File: config.mk
export PLATFORM = asap7
export DESIGN_NAME = sap_ram_loader_flat
export DESIGN_NICKNAME = d
export VERILOG_FILES = /design/src/rtl/sap_ram_loader_pkg.sv /design/src/rtl/sap_ram_loader_if.sv /design/src/rtl/sap_csum_acc.sv /design/src/rtl/sap_ram_loader.sv /design/src/flat_wrapper.sv
export SDC_FILE = /design/constraint.sdc
export NUM_CORES = 1
export LEC_CHECK = 0
export ABC_AREA = 1
export BUFFER_PORTS_ARGS = -buffer_cell BUFx2_ASAP7_75t_R
export CORE_AREA = 2.5 2.5 10.7 12.9
export CORNER = TC
export CTS_BUF_LIST = BUFx16f_ASAP7_75t_R
export DETAILED_ROUTE_END_ITERATION = 8
export DIE_AREA = 0 0 13.2 15.4
export GPL_TIMING_DRIVEN = 0
export PLACE_DENSITY_LB_ADDON = 0.05
export SYNTH_ARGS = -nofsm -noshare
export SYNTH_HDL_FRONTEND = slang
export SYNTH_HIERARCHICAL = 1
export SYNTH_MINIMUM_KEEP_SIZE = 0
export SYNTH_SLANG_ARGS = --single-unit
File: constraint.sdc
# times in ps, capacitances in fF
create_clock -name clk -period 438 [get_ports clk]
set_input_delay 21.9 -clock clk [delete_from_list [all_inputs] [get_ports clk]]
set_output_delay 21.9 -clock clk [all_outputs]
set_load 3 [all_outputs]
File: src/rtl/sap_ram_loader_pkg.sv
// Shared definitions for the SAP-1 program loader: default geometry and FSM states.
package sap_loader_pkg;

  localparam int ADDR_W_DEF     = 4;
  localparam int DATA_W_DEF     = 8;
  localparam int LOAD_WORDS_DEF = 16;

  typedef enum logic [2:0] {
    IDLE   = 3'd0,
    LOAD   = 3'd1,
    CSUM   = 3'd2,
    VERIFY = 3'd3,
    CHECK  = 3'd4,
    RUN    = 3'd5,
    HALTED = 3'd6,
    ERR    = 3'd7
  } state_e;

endpackage

File: src/rtl/sap_ram_loader_if.sv
// Byte stream (valid/ready) plus program-RAM bus seen by the loader.
// master = loader side, slave = stream source / RAM side.
interface sap_ram_loader_if #(
  parameter int ADDR_W = sap_loader_pkg::ADDR_W_DEF,
  parameter int DATA_W = sap_loader_pkg::DATA_W_DEF
) ();

  logic [DATA_W-1:0] in_data;
  logic              in_valid;
  logic              in_ready;
  logic [ADDR_W-1:0] ram_addr;
  logic [DATA_W-1:0] ram_wdata;
  logic              ram_we;
  logic [DATA_W-1:0] ram_rdata;
  logic              own_ram;

  modport master (
    input  in_data, in_valid, ram_rdata,
    output in_ready, ram_addr, ram_wdata, ram_we, own_ram
  );

  modport slave (
    output in_data, in_valid, ram_rdata,
    input  in_ready, ram_addr, ram_wdata, ram_we, own_ram
  );

endinterface

File: src/rtl/sap_csum_acc.sv
// Wrapping DATA_W-bit accumulator used for both the stream sum and the read-back sum.
module sap_csum_acc
  import sap_loader_pkg::*;
#(
  parameter int DATA_W = DATA_W_DEF
) (
  input  logic              clk,
  input  logic              rst_n,
  input  logic              sclr,
  input  logic              en,
  input  logic [DATA_W-1:0] din,
  output logic [DATA_W-1:0] sum
);

  // Running sum; the synchronous clear wins over an add in the same cycle.
  always_ff @(posedge clk or negedge rst_n) begin
    // NOTE: non-blocking assignments in clocked blocks so every flop samples pre-edge values.
    if (!rst_n)    sum <= '0;
    else if (sclr) sum <= '0;
    else if (en)   sum <= sum + din;
  end

endmodule

File: src/rtl/sap_ram_loader.sv
// sap_ram_loader: loads a checksummed byte image into the SAP-1 program RAM,
// reads it back to confirm it, then hands the RAM bus to the MAR and releases the CPU.
module sap_ram_loader
  import sap_loader_pkg::*;
#(
  parameter int ADDR_W     = ADDR_W_DEF,
  parameter int DATA_W     = DATA_W_DEF,
  parameter int LOAD_WORDS = LOAD_WORDS_DEF
) (
  input  logic             clk,
  input  logic             clr,
  input  logic             start,
  sap_ram_loader_if.master bus,
  output logic             cpu_clr,
  input  logic             cpu_hlt,
  output logic             busy,
  output logic             done,
  output logic             err
);

  localparam logic [ADDR_W-1:0] LAST_IDX = ADDR_W'(LOAD_WORDS - 1);

  state_e            state, state_nx;
  logic [ADDR_W-1:0] cnt;
  logic [ADDR_W-1:0] wr_addr;
  logic [DATA_W-1:0] wr_data;
  logic              wr_we;
  logic [DATA_W-1:0] rd_din;
  logic [DATA_W-1:0] sum_in;
  logic [DATA_W-1:0] sum_rd;
  logic              hs;
  logic              last_cnt;
  logic              restart;
  logic              in_add;
  logic              rd_add;

  assign hs       = bus.in_valid && bus.in_ready;
  assign last_cnt = (cnt == LAST_IDX);
  // start only counts when no image is in flight.
  assign restart  = start && (state inside {IDLE, RUN, HALTED, ERR});

  // State register.
  always_ff @(posedge clk or negedge clr) begin
    if (!clr) state <= IDLE;
    else      state <= state_nx;
  end

  // Next state and accumulator controls.
  always_comb begin
    // NOTE: every output of this block gets a default first, so no path can infer a latch.
    state_nx = state;
    in_add   = 1'b0;
    rd_add   = 1'b0;
    rd_din   = bus.in_data;
    case (state)
      LOAD: if (hs) begin
        in_add = 1'b1;
        if (last_cnt) state_nx = CSUM;
      end
      // The checksum byte seeds the read-back sum too; it is never written to RAM.
      CSUM: if (hs) begin
        in_add   = 1'b1;
        rd_add   = 1'b1;
        state_nx = VERIFY;
      end
      VERIFY: begin
        rd_add = 1'b1;
        rd_din = bus.ram_rdata;
        if (last_cnt) state_nx = CHECK;
      end
      CHECK:   state_nx = (sum_in == '0 && sum_rd == '0) ? RUN : ERR;
      RUN:     if (cpu_hlt) state_nx = HALTED;
      default: ;
    endcase
    if (restart) state_nx = LOAD;
  end

  // Word counter and the registered RAM write port.
  always_ff @(posedge clk or negedge clr) begin
    if (!clr) begin
      cnt     <= '0;
      wr_addr <= '0;
      wr_data <= '0;
      wr_we   <= 1'b0;
    end else begin
      wr_we <= 1'b0;
      if (restart) begin
        cnt     <= '0;
        wr_addr <= '0;
        wr_data <= '0;
      end else if ((state == LOAD && hs) || state == VERIFY) begin
        cnt <= last_cnt ? '0 : cnt + ADDR_W'(1);
      end
      if (state == LOAD && hs) begin
        wr_we   <= 1'b1;
        wr_addr <= cnt;
        wr_data <= bus.in_data;
      end
    end
  end

  sap_csum_acc #(.DATA_W(DATA_W)) u_sum_in (
    .clk   (clk),
    .rst_n (clr),
    .sclr  (restart),
    .en    (in_add),
    .din   (bus.in_data),
    .sum   (sum_in)
  );

  sap_csum_acc #(.DATA_W(DATA_W)) u_sum_rd (
    .clk   (clk),
    .rst_n (clr),
    .sclr  (restart),
    .en    (rd_add),
    .din   (rd_din),
    .sum   (sum_rd)
  );

  // Output decode; the CPU only owns the bus and runs in RUN/HALTED.
  assign bus.in_ready  = (state == LOAD) || (state == CSUM);
  assign bus.ram_we    = wr_we;
  assign bus.ram_addr  = (state == VERIFY) ? cnt : wr_addr;
  assign bus.ram_wdata = wr_data;
  assign bus.own_ram   = !(state inside {RUN, HALTED});
  assign cpu_clr       = !(state inside {RUN, HALTED});
  assign busy          = state inside {LOAD, CSUM, VERIFY};
  assign done          = (state == HALTED);
  assign err           = (state == ERR);

endmodule
File: src/flat_wrapper.sv
// flat-port wrapper written by rule: the top's interface ports become plain ports
module sap_ram_loader_flat import sap_loader_pkg::*;
#(
  parameter int ADDR_W     = ADDR_W_DEF,
  parameter int DATA_W     = DATA_W_DEF,
  parameter int LOAD_WORDS = LOAD_WORDS_DEF
)
  (clk, clr, start, cpu_clr, cpu_hlt, busy, done, err, bus_in_data, bus_in_valid, bus_ram_rdata, bus_in_ready, bus_ram_addr, bus_ram_wdata, bus_ram_we, bus_own_ram);
  sap_ram_loader_if #(.ADDR_W(ADDR_W), .DATA_W(DATA_W)) bus_i ();
  input  logic clk;
  input  logic clr;
  input  logic start;
  output logic cpu_clr;
  input  logic cpu_hlt;
  output logic busy;
  output logic done;
  output logic err;
  input wire logic [$bits(bus_i.in_data)-1:0] bus_in_data;
  input wire logic [$bits(bus_i.in_valid)-1:0] bus_in_valid;
  input wire logic [$bits(bus_i.ram_rdata)-1:0] bus_ram_rdata;
  output wire logic [$bits(bus_i.in_ready)-1:0] bus_in_ready;
  output wire logic [$bits(bus_i.ram_addr)-1:0] bus_ram_addr;
  output wire logic [$bits(bus_i.ram_wdata)-1:0] bus_ram_wdata;
  output wire logic [$bits(bus_i.ram_we)-1:0] bus_ram_we;
  output wire logic [$bits(bus_i.own_ram)-1:0] bus_own_ram;
  assign bus_i.in_data = bus_in_data;
  assign bus_i.in_valid = bus_in_valid;
  assign bus_i.ram_rdata = bus_ram_rdata;
  assign bus_in_ready = bus_i.in_ready;
  assign bus_ram_addr = bus_i.ram_addr;
  assign bus_ram_wdata = bus_i.ram_wdata;
  assign bus_ram_we = bus_i.ram_we;
  assign bus_own_ram = bus_i.own_ram;
  sap_ram_loader #(.ADDR_W(ADDR_W), .DATA_W(DATA_W), .LOAD_WORDS(LOAD_WORDS)) u_core (.clk(clk), .clr(clr), .start(start), .bus(bus_i), .cpu_clr(cpu_clr), .cpu_hlt(cpu_hlt), .busy(busy), .done(done), .err(err));
endmodule
==> results of run 1 <==
-- final cells by class --
class | count | area (um^2) | area share
Sequential cell | 36 | 13.65 | 0.2591
Buffer | 6 | 0.5978 | 0.01135
Clock buffer | 5 | 1.604 | 0.03045
Tie cell | 36 | 1.575 | 0.02989
Inverter | 69 | 3.426 | 0.06504
Clock inverter | 3 | 0.2187 | 0.004152
Multi-Input combinational cell | 242 | 26.61 | 0.5051
Tap cell | 74 | 2.158 | 0.04096
Timing Repair Buffer | 39 | 2.843 | 0.05397
-- registers in the layout, indices dropped and copies added (netlist names) --
name and cells:
u_core/bus.ram_wdata 8, u_core/bus.ram_we 1, u_core/cnt 4, u_core/state 3
u_core/u_sum_in/sum 8, u_core/u_sum_rd/sum 8, u_core/wr_addr 4
-- layer usage --
layer / part of all wire / global-route usage
M2: 0.42 / 0.1200
M3: 0.48 / 0.1022
M4: 0.072 / 0.01877
M5: 0.023 / 0.01394
M6: 0 / 0
M7: 0 / 0
-- worst paths after layout --
check | from | endpoint | slack (ps) | cells after the start
min in group clk | bus_in_data[7] | u_core/bus.ram_wdata[7]$_DFFE_PN0P_ | 12 | 2
hold / removal | clr | u_core/wr_addr[0]$_DFFE_PN0P_ | 11 | 1
max in group asynchronous | clr | u_core/u_sum_rd/sum[3]$_DFFE_PN0P_ | 391 | 1
setup / recovery | u_core/state[0]$_DFFE_PN0P_ | u_core/u_sum_rd/sum[7]$_DFFE_PN0P_ | 24 | 13
hold reg to reg | u_core/bus.ram_wdata[3]$_DFFE_PN0P_ | u_core/bus.ram_wdata[3]$_DFFE_PN0P_ | 68 | 2
setup reg to reg | u_core/state[0]$_DFFE_PN0P_ | u_core/u_sum_rd/sum[7]$_DFFE_PN0P_ | 24 | 13
-- metrics by stage --
stage               setup slack [ps]  utilization  cells  hold slack, ps
floorplan                      54.01            -    389          0.7373
global placement               26.42       0.6243    502           54.95
detailed placement             21.95       0.6243    502           55.46
CTS                            22.95       0.6467    510           11.09
global route                   9.961       0.6467    510           12.13
finish                         23.78       0.6467    510           11.15
-- cells in the mapped netlist --
library cell	instances	area share
INVx1	52	0.051
NAND2x1	48	0.095
DFFASRHQNx1	36	0.31
NOR2x1	36	0.071
OAI21x1	33	0.087
AO21x1	19	0.037
AND2x2	14	0.028
XOR2x2	14	0.051
AO22x2	12	0.039
INVx2	12	0.016
AOI21x1	10	0.026
NOR2x2	10	0.033
OR2x2	8	0.016
NAND2x2	7	0.023
AND3x1	6	0.012
NOR3x1	5	0.018
AO22x1	4	0.012
INVx4	4	0.0079
XNOR2x2	4	0.014
BUFx2	3	0.0049
TIEHIx1	3	0.0030
AO32x1	2	0.0053
AOI22x1	2	0.0066
BUFx6f	2	0.0066
FAx1	2	0.0092
OA211x2	2	0.0053
OR3x1	2	0.0039
XNOR2x1	2	0.0079
BUFx3	1	0.0020
INVx5	1	0.0023
-- critical path, delay by kind of cell, from the launching register on --
| kind | cells | cell delay [ps] |
|---|---|---|
| AND/OR/NAND/NOR | 5 | 106 |
| flip-flops | 1 | 82 |
| buffers and inverters | 3 | 82 |
| AO/OA/AOI/OAI | 4 | 76 |
| XOR/XNOR | 1 | 44 |
-- cells by family after synthesis --
kind of cell               share of synthesized area
xor gates and xnor gates                     0.07288
other                                       0.002955
adders and majority gates                   0.009192
DFF                                           0.3073
and+or+nand+nor                               0.2984
buffers and inverters                        0.09061
AOI/OAI and AO/OA                             0.2186
-- power groups by stage --
stage	clock [uW]	combinational [uW]	sequential, uW
finish	126	573	179
global route	130	604	182
CTS	127	577	179
detailed placement	0	575	181
global placement	0	571	180
floorplan	0	500	177
==> impl_metrics.ini, run 1 <==
[yosys]
synth.yosys.warnings = 35
syn_inst = 356
netlist_area_um2 = 44.41
ys_types = 30
ys_seq_area_frac = 0.3073
synth-seq-cells = 36
syn_area_per_cell_um2 = 0.1248

[sta]
tns_ps = 0
rsz0062_at_grt = false
skew_ps = 2.327
setup_viol = 0
slew_violations = 0
clock.fmax_mhz = 2414
worstMarginPinSlew_ps = 167.3
min_period_ps = 414.2
slew_headroom = 0.4771
hold_viol = 0
fin_crit_sh = 0.9457

[placement]
dpl_cell_area_um2 = 50.86
place.gp.congestion = 0.5602
io_buffers = 39
hpwl_um = 713.2

[floorplanning]
die_w_um = 13.20
dieArea_um2 = 203.3
ioPinCount = 40
fp-row-count = 37
die_h_um = 15.40
core_area_um2 = 81.46
start_util = 0.5452

[global_route]
grt_overflow = 0
grtUsageTotal = 0.05250
grt_pass1_vias = 2867
grt_max_degree = 37
grt_pass1_wl_mm = 1.404

[power]
vdd_ir_drop_max_mv = 4.146
seqPwrFrac = 0.204
swShare = 0.4806
power_density_mw_per_mm2 = 16680
p_total_uw = 878.8
clkPwrFrac = 0.144
power.share.combinational = 0.653
p_int_uw = 456.4
p_leak_uw = 0.03722
p_sw_uw = 422.3

[setup_path]
start_kind = flip-flop
cpPeakStageDelay_ps = 82
critPathKind = reg -> reg
crit_path_top_delay_cell = DFFASRHQNx1
cp.arrival_ps = 436
crit_path_cell_trace = INVx2 > NAND2x2 > NOR2x2 > BUFx2 > AND2x2 > AO21x1 > XOR2x2 > NOR2x2 > INVx1 > OAI21x1 > OAI21x1 > NAND2x1 > OAI21x1
crit_fanout = 10
required_ps = 459
crit_path_frequent_cell = OAI21x1
endpoint_kind = flip-flop

[layout]
nNetsFinal = 458
antennaDiodeCount = 0
drive_gt1_frac = 0.3234
syn_to_final_growth_pct = 18.61
design_area_um2 = 52.68
layout_common_cells = INVx1, NAND2x1, BUFx2
fillCellCount = 512
final_common_cell = INVx1

[clocking]
clock_latency_ps = 41
cts_sinks = 36
hold_buffers = 0
htreeDepth = 2
clockBufferDepth = 2
clk_pin_slew_worst_paths_ps = 11
cts_resized = 0
clk_root_buffer_cell = BUFx16f
cts_tree = built
postCtsSetupBuffers = 0
cts_made_buffers = 5

[drt]
ant_nets = 0
m2_length_um = 369
post_drt_via_cell_ratio = 5.882
drtPass1Iterations = 2
drt_wl_total_um = 875
wl_per_cell_um = 1.716
wl_m4_um = 63
drc = 0
num_vias = 3000
m3_length_um = 422
drtIter0Drc = 38

[job]
maxCapViolations = 0

[hold_path]
min_path_type = in -> async

[status]
status = finished, final reports clean
Note: power is estimated with default switching activity, not from simulation.
==> run 2, diff against run 1 <==
CORE_AREA = 1 1 9 11.1   (was 2.5 2.5 10.7 12.9)
DIE_AREA = 0 0 10 12.1   (was 0 0 13.2 15.4)
SYNTH_HIERARCHICAL = unset   (was 1)
SYNTH_MINIMUM_KEEP_SIZE = unset   (was 0)
==> impl_metrics.ini, run 2 <==
[status]
status = finished, final reports clean

[yosys]
synth_largest_area_cell = DFFASRHQNx1
synth.yosys.warnings = 1
synth-main-ff-cell = DFFASRHQNx1
synth_top_area_share = 0.3232
synth-seq-cells = 36
synth-async-reset-ratio = 1.000
syn_area_per_cell_um2 = 0.1253
syn_inst = 337
synthTopCellsByArea = DFFASRHQNx1, INVx1, NOR2x1
synth_common_cells = INVx1, DFFASRHQNx1, NOR2x1
ys_seq_area_frac = 0.3232
synth_most_common_cell = INVx1
ys_types = 36
netlist_area_um2 = 42.22

[placement]
io_buffers = 39
dp_cells = 485
hpwl_um = 669.3
place.gp.congestion = 0.5337
dpl_cell_area_um2 = 48.76
post-place-ws_ps = 62.33

[sta]
fin_crit_sh = 0.8519
hold_viol = 0
setup_ws_ps = 64.87
min_period_ps = 373.1
setup_viol = 0
tns_ps = 0
slew_violations = 0
slew_headroom = 0.5000
worstMarginPinSlew_ps = 160.0
rsz0062_at_grt = false
skew_ps = 2.709
clock.fmax_mhz = 2680

[floorplanning]
die_w_um = 10
fp-row-count = 37
core_area_um2 = 79.30
dieArea_um2 = 121.0
start_util = 0.5325
ioPinCount = 40
die_h_um = 12.10

[job]
maxCapViolations = 0

[layout]
nNetsFinal = 442
drive_gt1_frac = 0.2220
design_area_um2 = 50.53
fillCellCount = 489
antennaDiodeCount = 0
final_common_cell = INVx1
syn_to_final_growth_pct = 19.68
stdcell_count = 493
layout_common_cells = INVx1, BUFx2, DFFASRHQNx1, TIEHIx1, NOR2x1

[clocking]
hold_buffers = 0
clk_pin_slew_worst_paths_ps = 11
htreeDepth = 2
clock_latency_ps = 41
cts_sinks = 36
postCtsSetupBuffers = 0
cts_resized = 0
cts_made_buffers = 5
cts_tree = built
clockBufferDepth = 2
clk_root_buffer_cell = BUFx16f

[power]
p_leak_uw = 0.03385
p_int_uw = 431.4
p_total_uw = 805.2
power_density_mw_per_mm2 = 15930
power.share.combinational = 0.630
clkPwrFrac = 0.153
seqPwrFrac = 0.217
vdd_ir_drop_max_mv = 4.623
swShare = 0.4642
p_sw_uw = 373.8

[setup_path]
path_depth = 12
endpoint_kind = flip-flop
cp.arrival_ps = 394
crit_path_start = u_core.state[1]$_DFFE_PN0P_
cpPeakStageDelay_ps = 58
crit_family = compound AO/OA/AOI/OAI gates
critPathKind = reg -> reg
start_kind = flip-flop
r2r_slack_ps = 65
r2r-end = u_core.u_sum_rd.sum[6]$_DFFE_PN0P_
crit_path_frequent_cell = OAI21x1
crit_fanout = 10
crit_path_cell_trace = BUFx6f > NOR2x2 > BUFx6f > AOI21x1 > OAI21x1 > INVx1 > FAx1 > NOR3x1 > AOI21x1 > OAI21x1 > AND2x2 > OAI21x1
r2r-start = u_core.state[1]$_DFFE_PN0P_
crit_path_top_delay_cell = DFFASRHQNx1
endpoint = u_core.u_sum_rd.sum[6]$_DFFE_PN0P_
reg2reg_depth = 12
worst-path-buf-inv = 3
required_ps = 459

[hold_path]
hp-start = bus_in_data[1]
min_path_type = in -> reg

[global_route]
grt_pass1_wl_mm = 1.387
grt_max_degree = 37
grtUsageTotal = 0.08858
grt_pass1_vias = 3107
grt_overflow = 0

[drt]
num_vias = 3084
drc = 0
ant_nets = 0
post_drt_via_cell_ratio = 6.256
drt_wl_total_um = 826
drtIter0Drc = 49
drtPass1Iterations = 2
wl_per_cell_um = 1.675
## run 2: power groups by stage
stage          clock network [uW]  registers, uW  logic [uW]
2_1_floorplan                   0            172         435
3_3_place_gp                    0            176         501
3_5_place_dp                    0            177         507
4_1_cts                       123            175         509
5_1_grt                       127            178         533
6_report                      123            175         507
## run 2: logic make-up after synthesis
logic type	share of synthesized area
AOI/OAI and AO/OA	0.2780
and+or+nand+nor	0.2289
xor gates and xnor gates	0.04213
other	0.001036
buffers and inverters	0.1091
adders and majority gates	0.01761
DFF	0.3232
## run 2: per-layer routing
metal	vias up	wire length (um)	track usage	share of wire
M6	0	0	0	0
M2	1717	297	0.1797	0.36
M1	1217	-	-	-
M4	24	56	0.02204	0.068
M7	-	0	0	0
M3	126	447	0.1998	0.54
M5	0	25	0.02502	0.030
## run 2: how the worst min path moves through the flow
stage                                           to  cells past startpoint
3_5_place_dp   u_core.bus.ram_wdata[1]$_DFFE_PN0P_                      2
4_1_cts        u_core.bus.ram_wdata[1]$_DFFE_PN0P_                      2
6_report       u_core.bus.ram_wdata[1]$_DFFE_PN0P_                      2
3_3_place_gp   u_core.bus.ram_wdata[1]$_DFFE_PN0P_                      2
5_1_grt        u_core.bus.ram_wdata[1]$_DFFE_PN0P_                      2
2_1_floorplan  u_core.bus.ram_wdata[0]$_DFFE_PN0P_                      0
## run 2: area by class of cell
| type | count | area [um^2] | share of cell area |
|---|---|---|---|
| tie cells | 36 | 1.575 | 0.03116 |
| multi-input cells | 213 | 23.93 | 0.4735 |
| clock buffers | 5 | 1.604 | 0.03174 |
| flip-flops and latches | 36 | 13.65 | 0.2701 |
| inverters | 73 | 3.237 | 0.06405 |
| plain buffers | 14 | 1.371 | 0.02712 |
| clock inverters | 3 | 0.1750 | 0.003462 |
| repair buffers | 39 | 2.843 | 0.05626 |
| well taps | 74 | 2.158 | 0.04270 |
## run 2: worst register-to-register path, stage delays in order (launching register included)
cell         delay, ps
DFFASRHQNx1         58
BUFx6f              28
NOR2x2              24
BUFx6f              32
AOI21x1             19
OAI21x1             25
INVx1               17
FAx1                43
NOR3x1              34
AOI21x1             23
OAI21x1             16
AND2x2              24
OAI21x1             12
## run 2: through the flow
stage | util | hold slack [ps]
2_1_floorplan | - | 0.7373
3_3_place_gp | 0.6148 | 48.84
3_5_place_dp | 0.6148 | 49.54
4_1_cts | 0.6372 | 6.204
5_1_grt | 0.6372 | 6.158
6_report | 0.6372 | 5.965
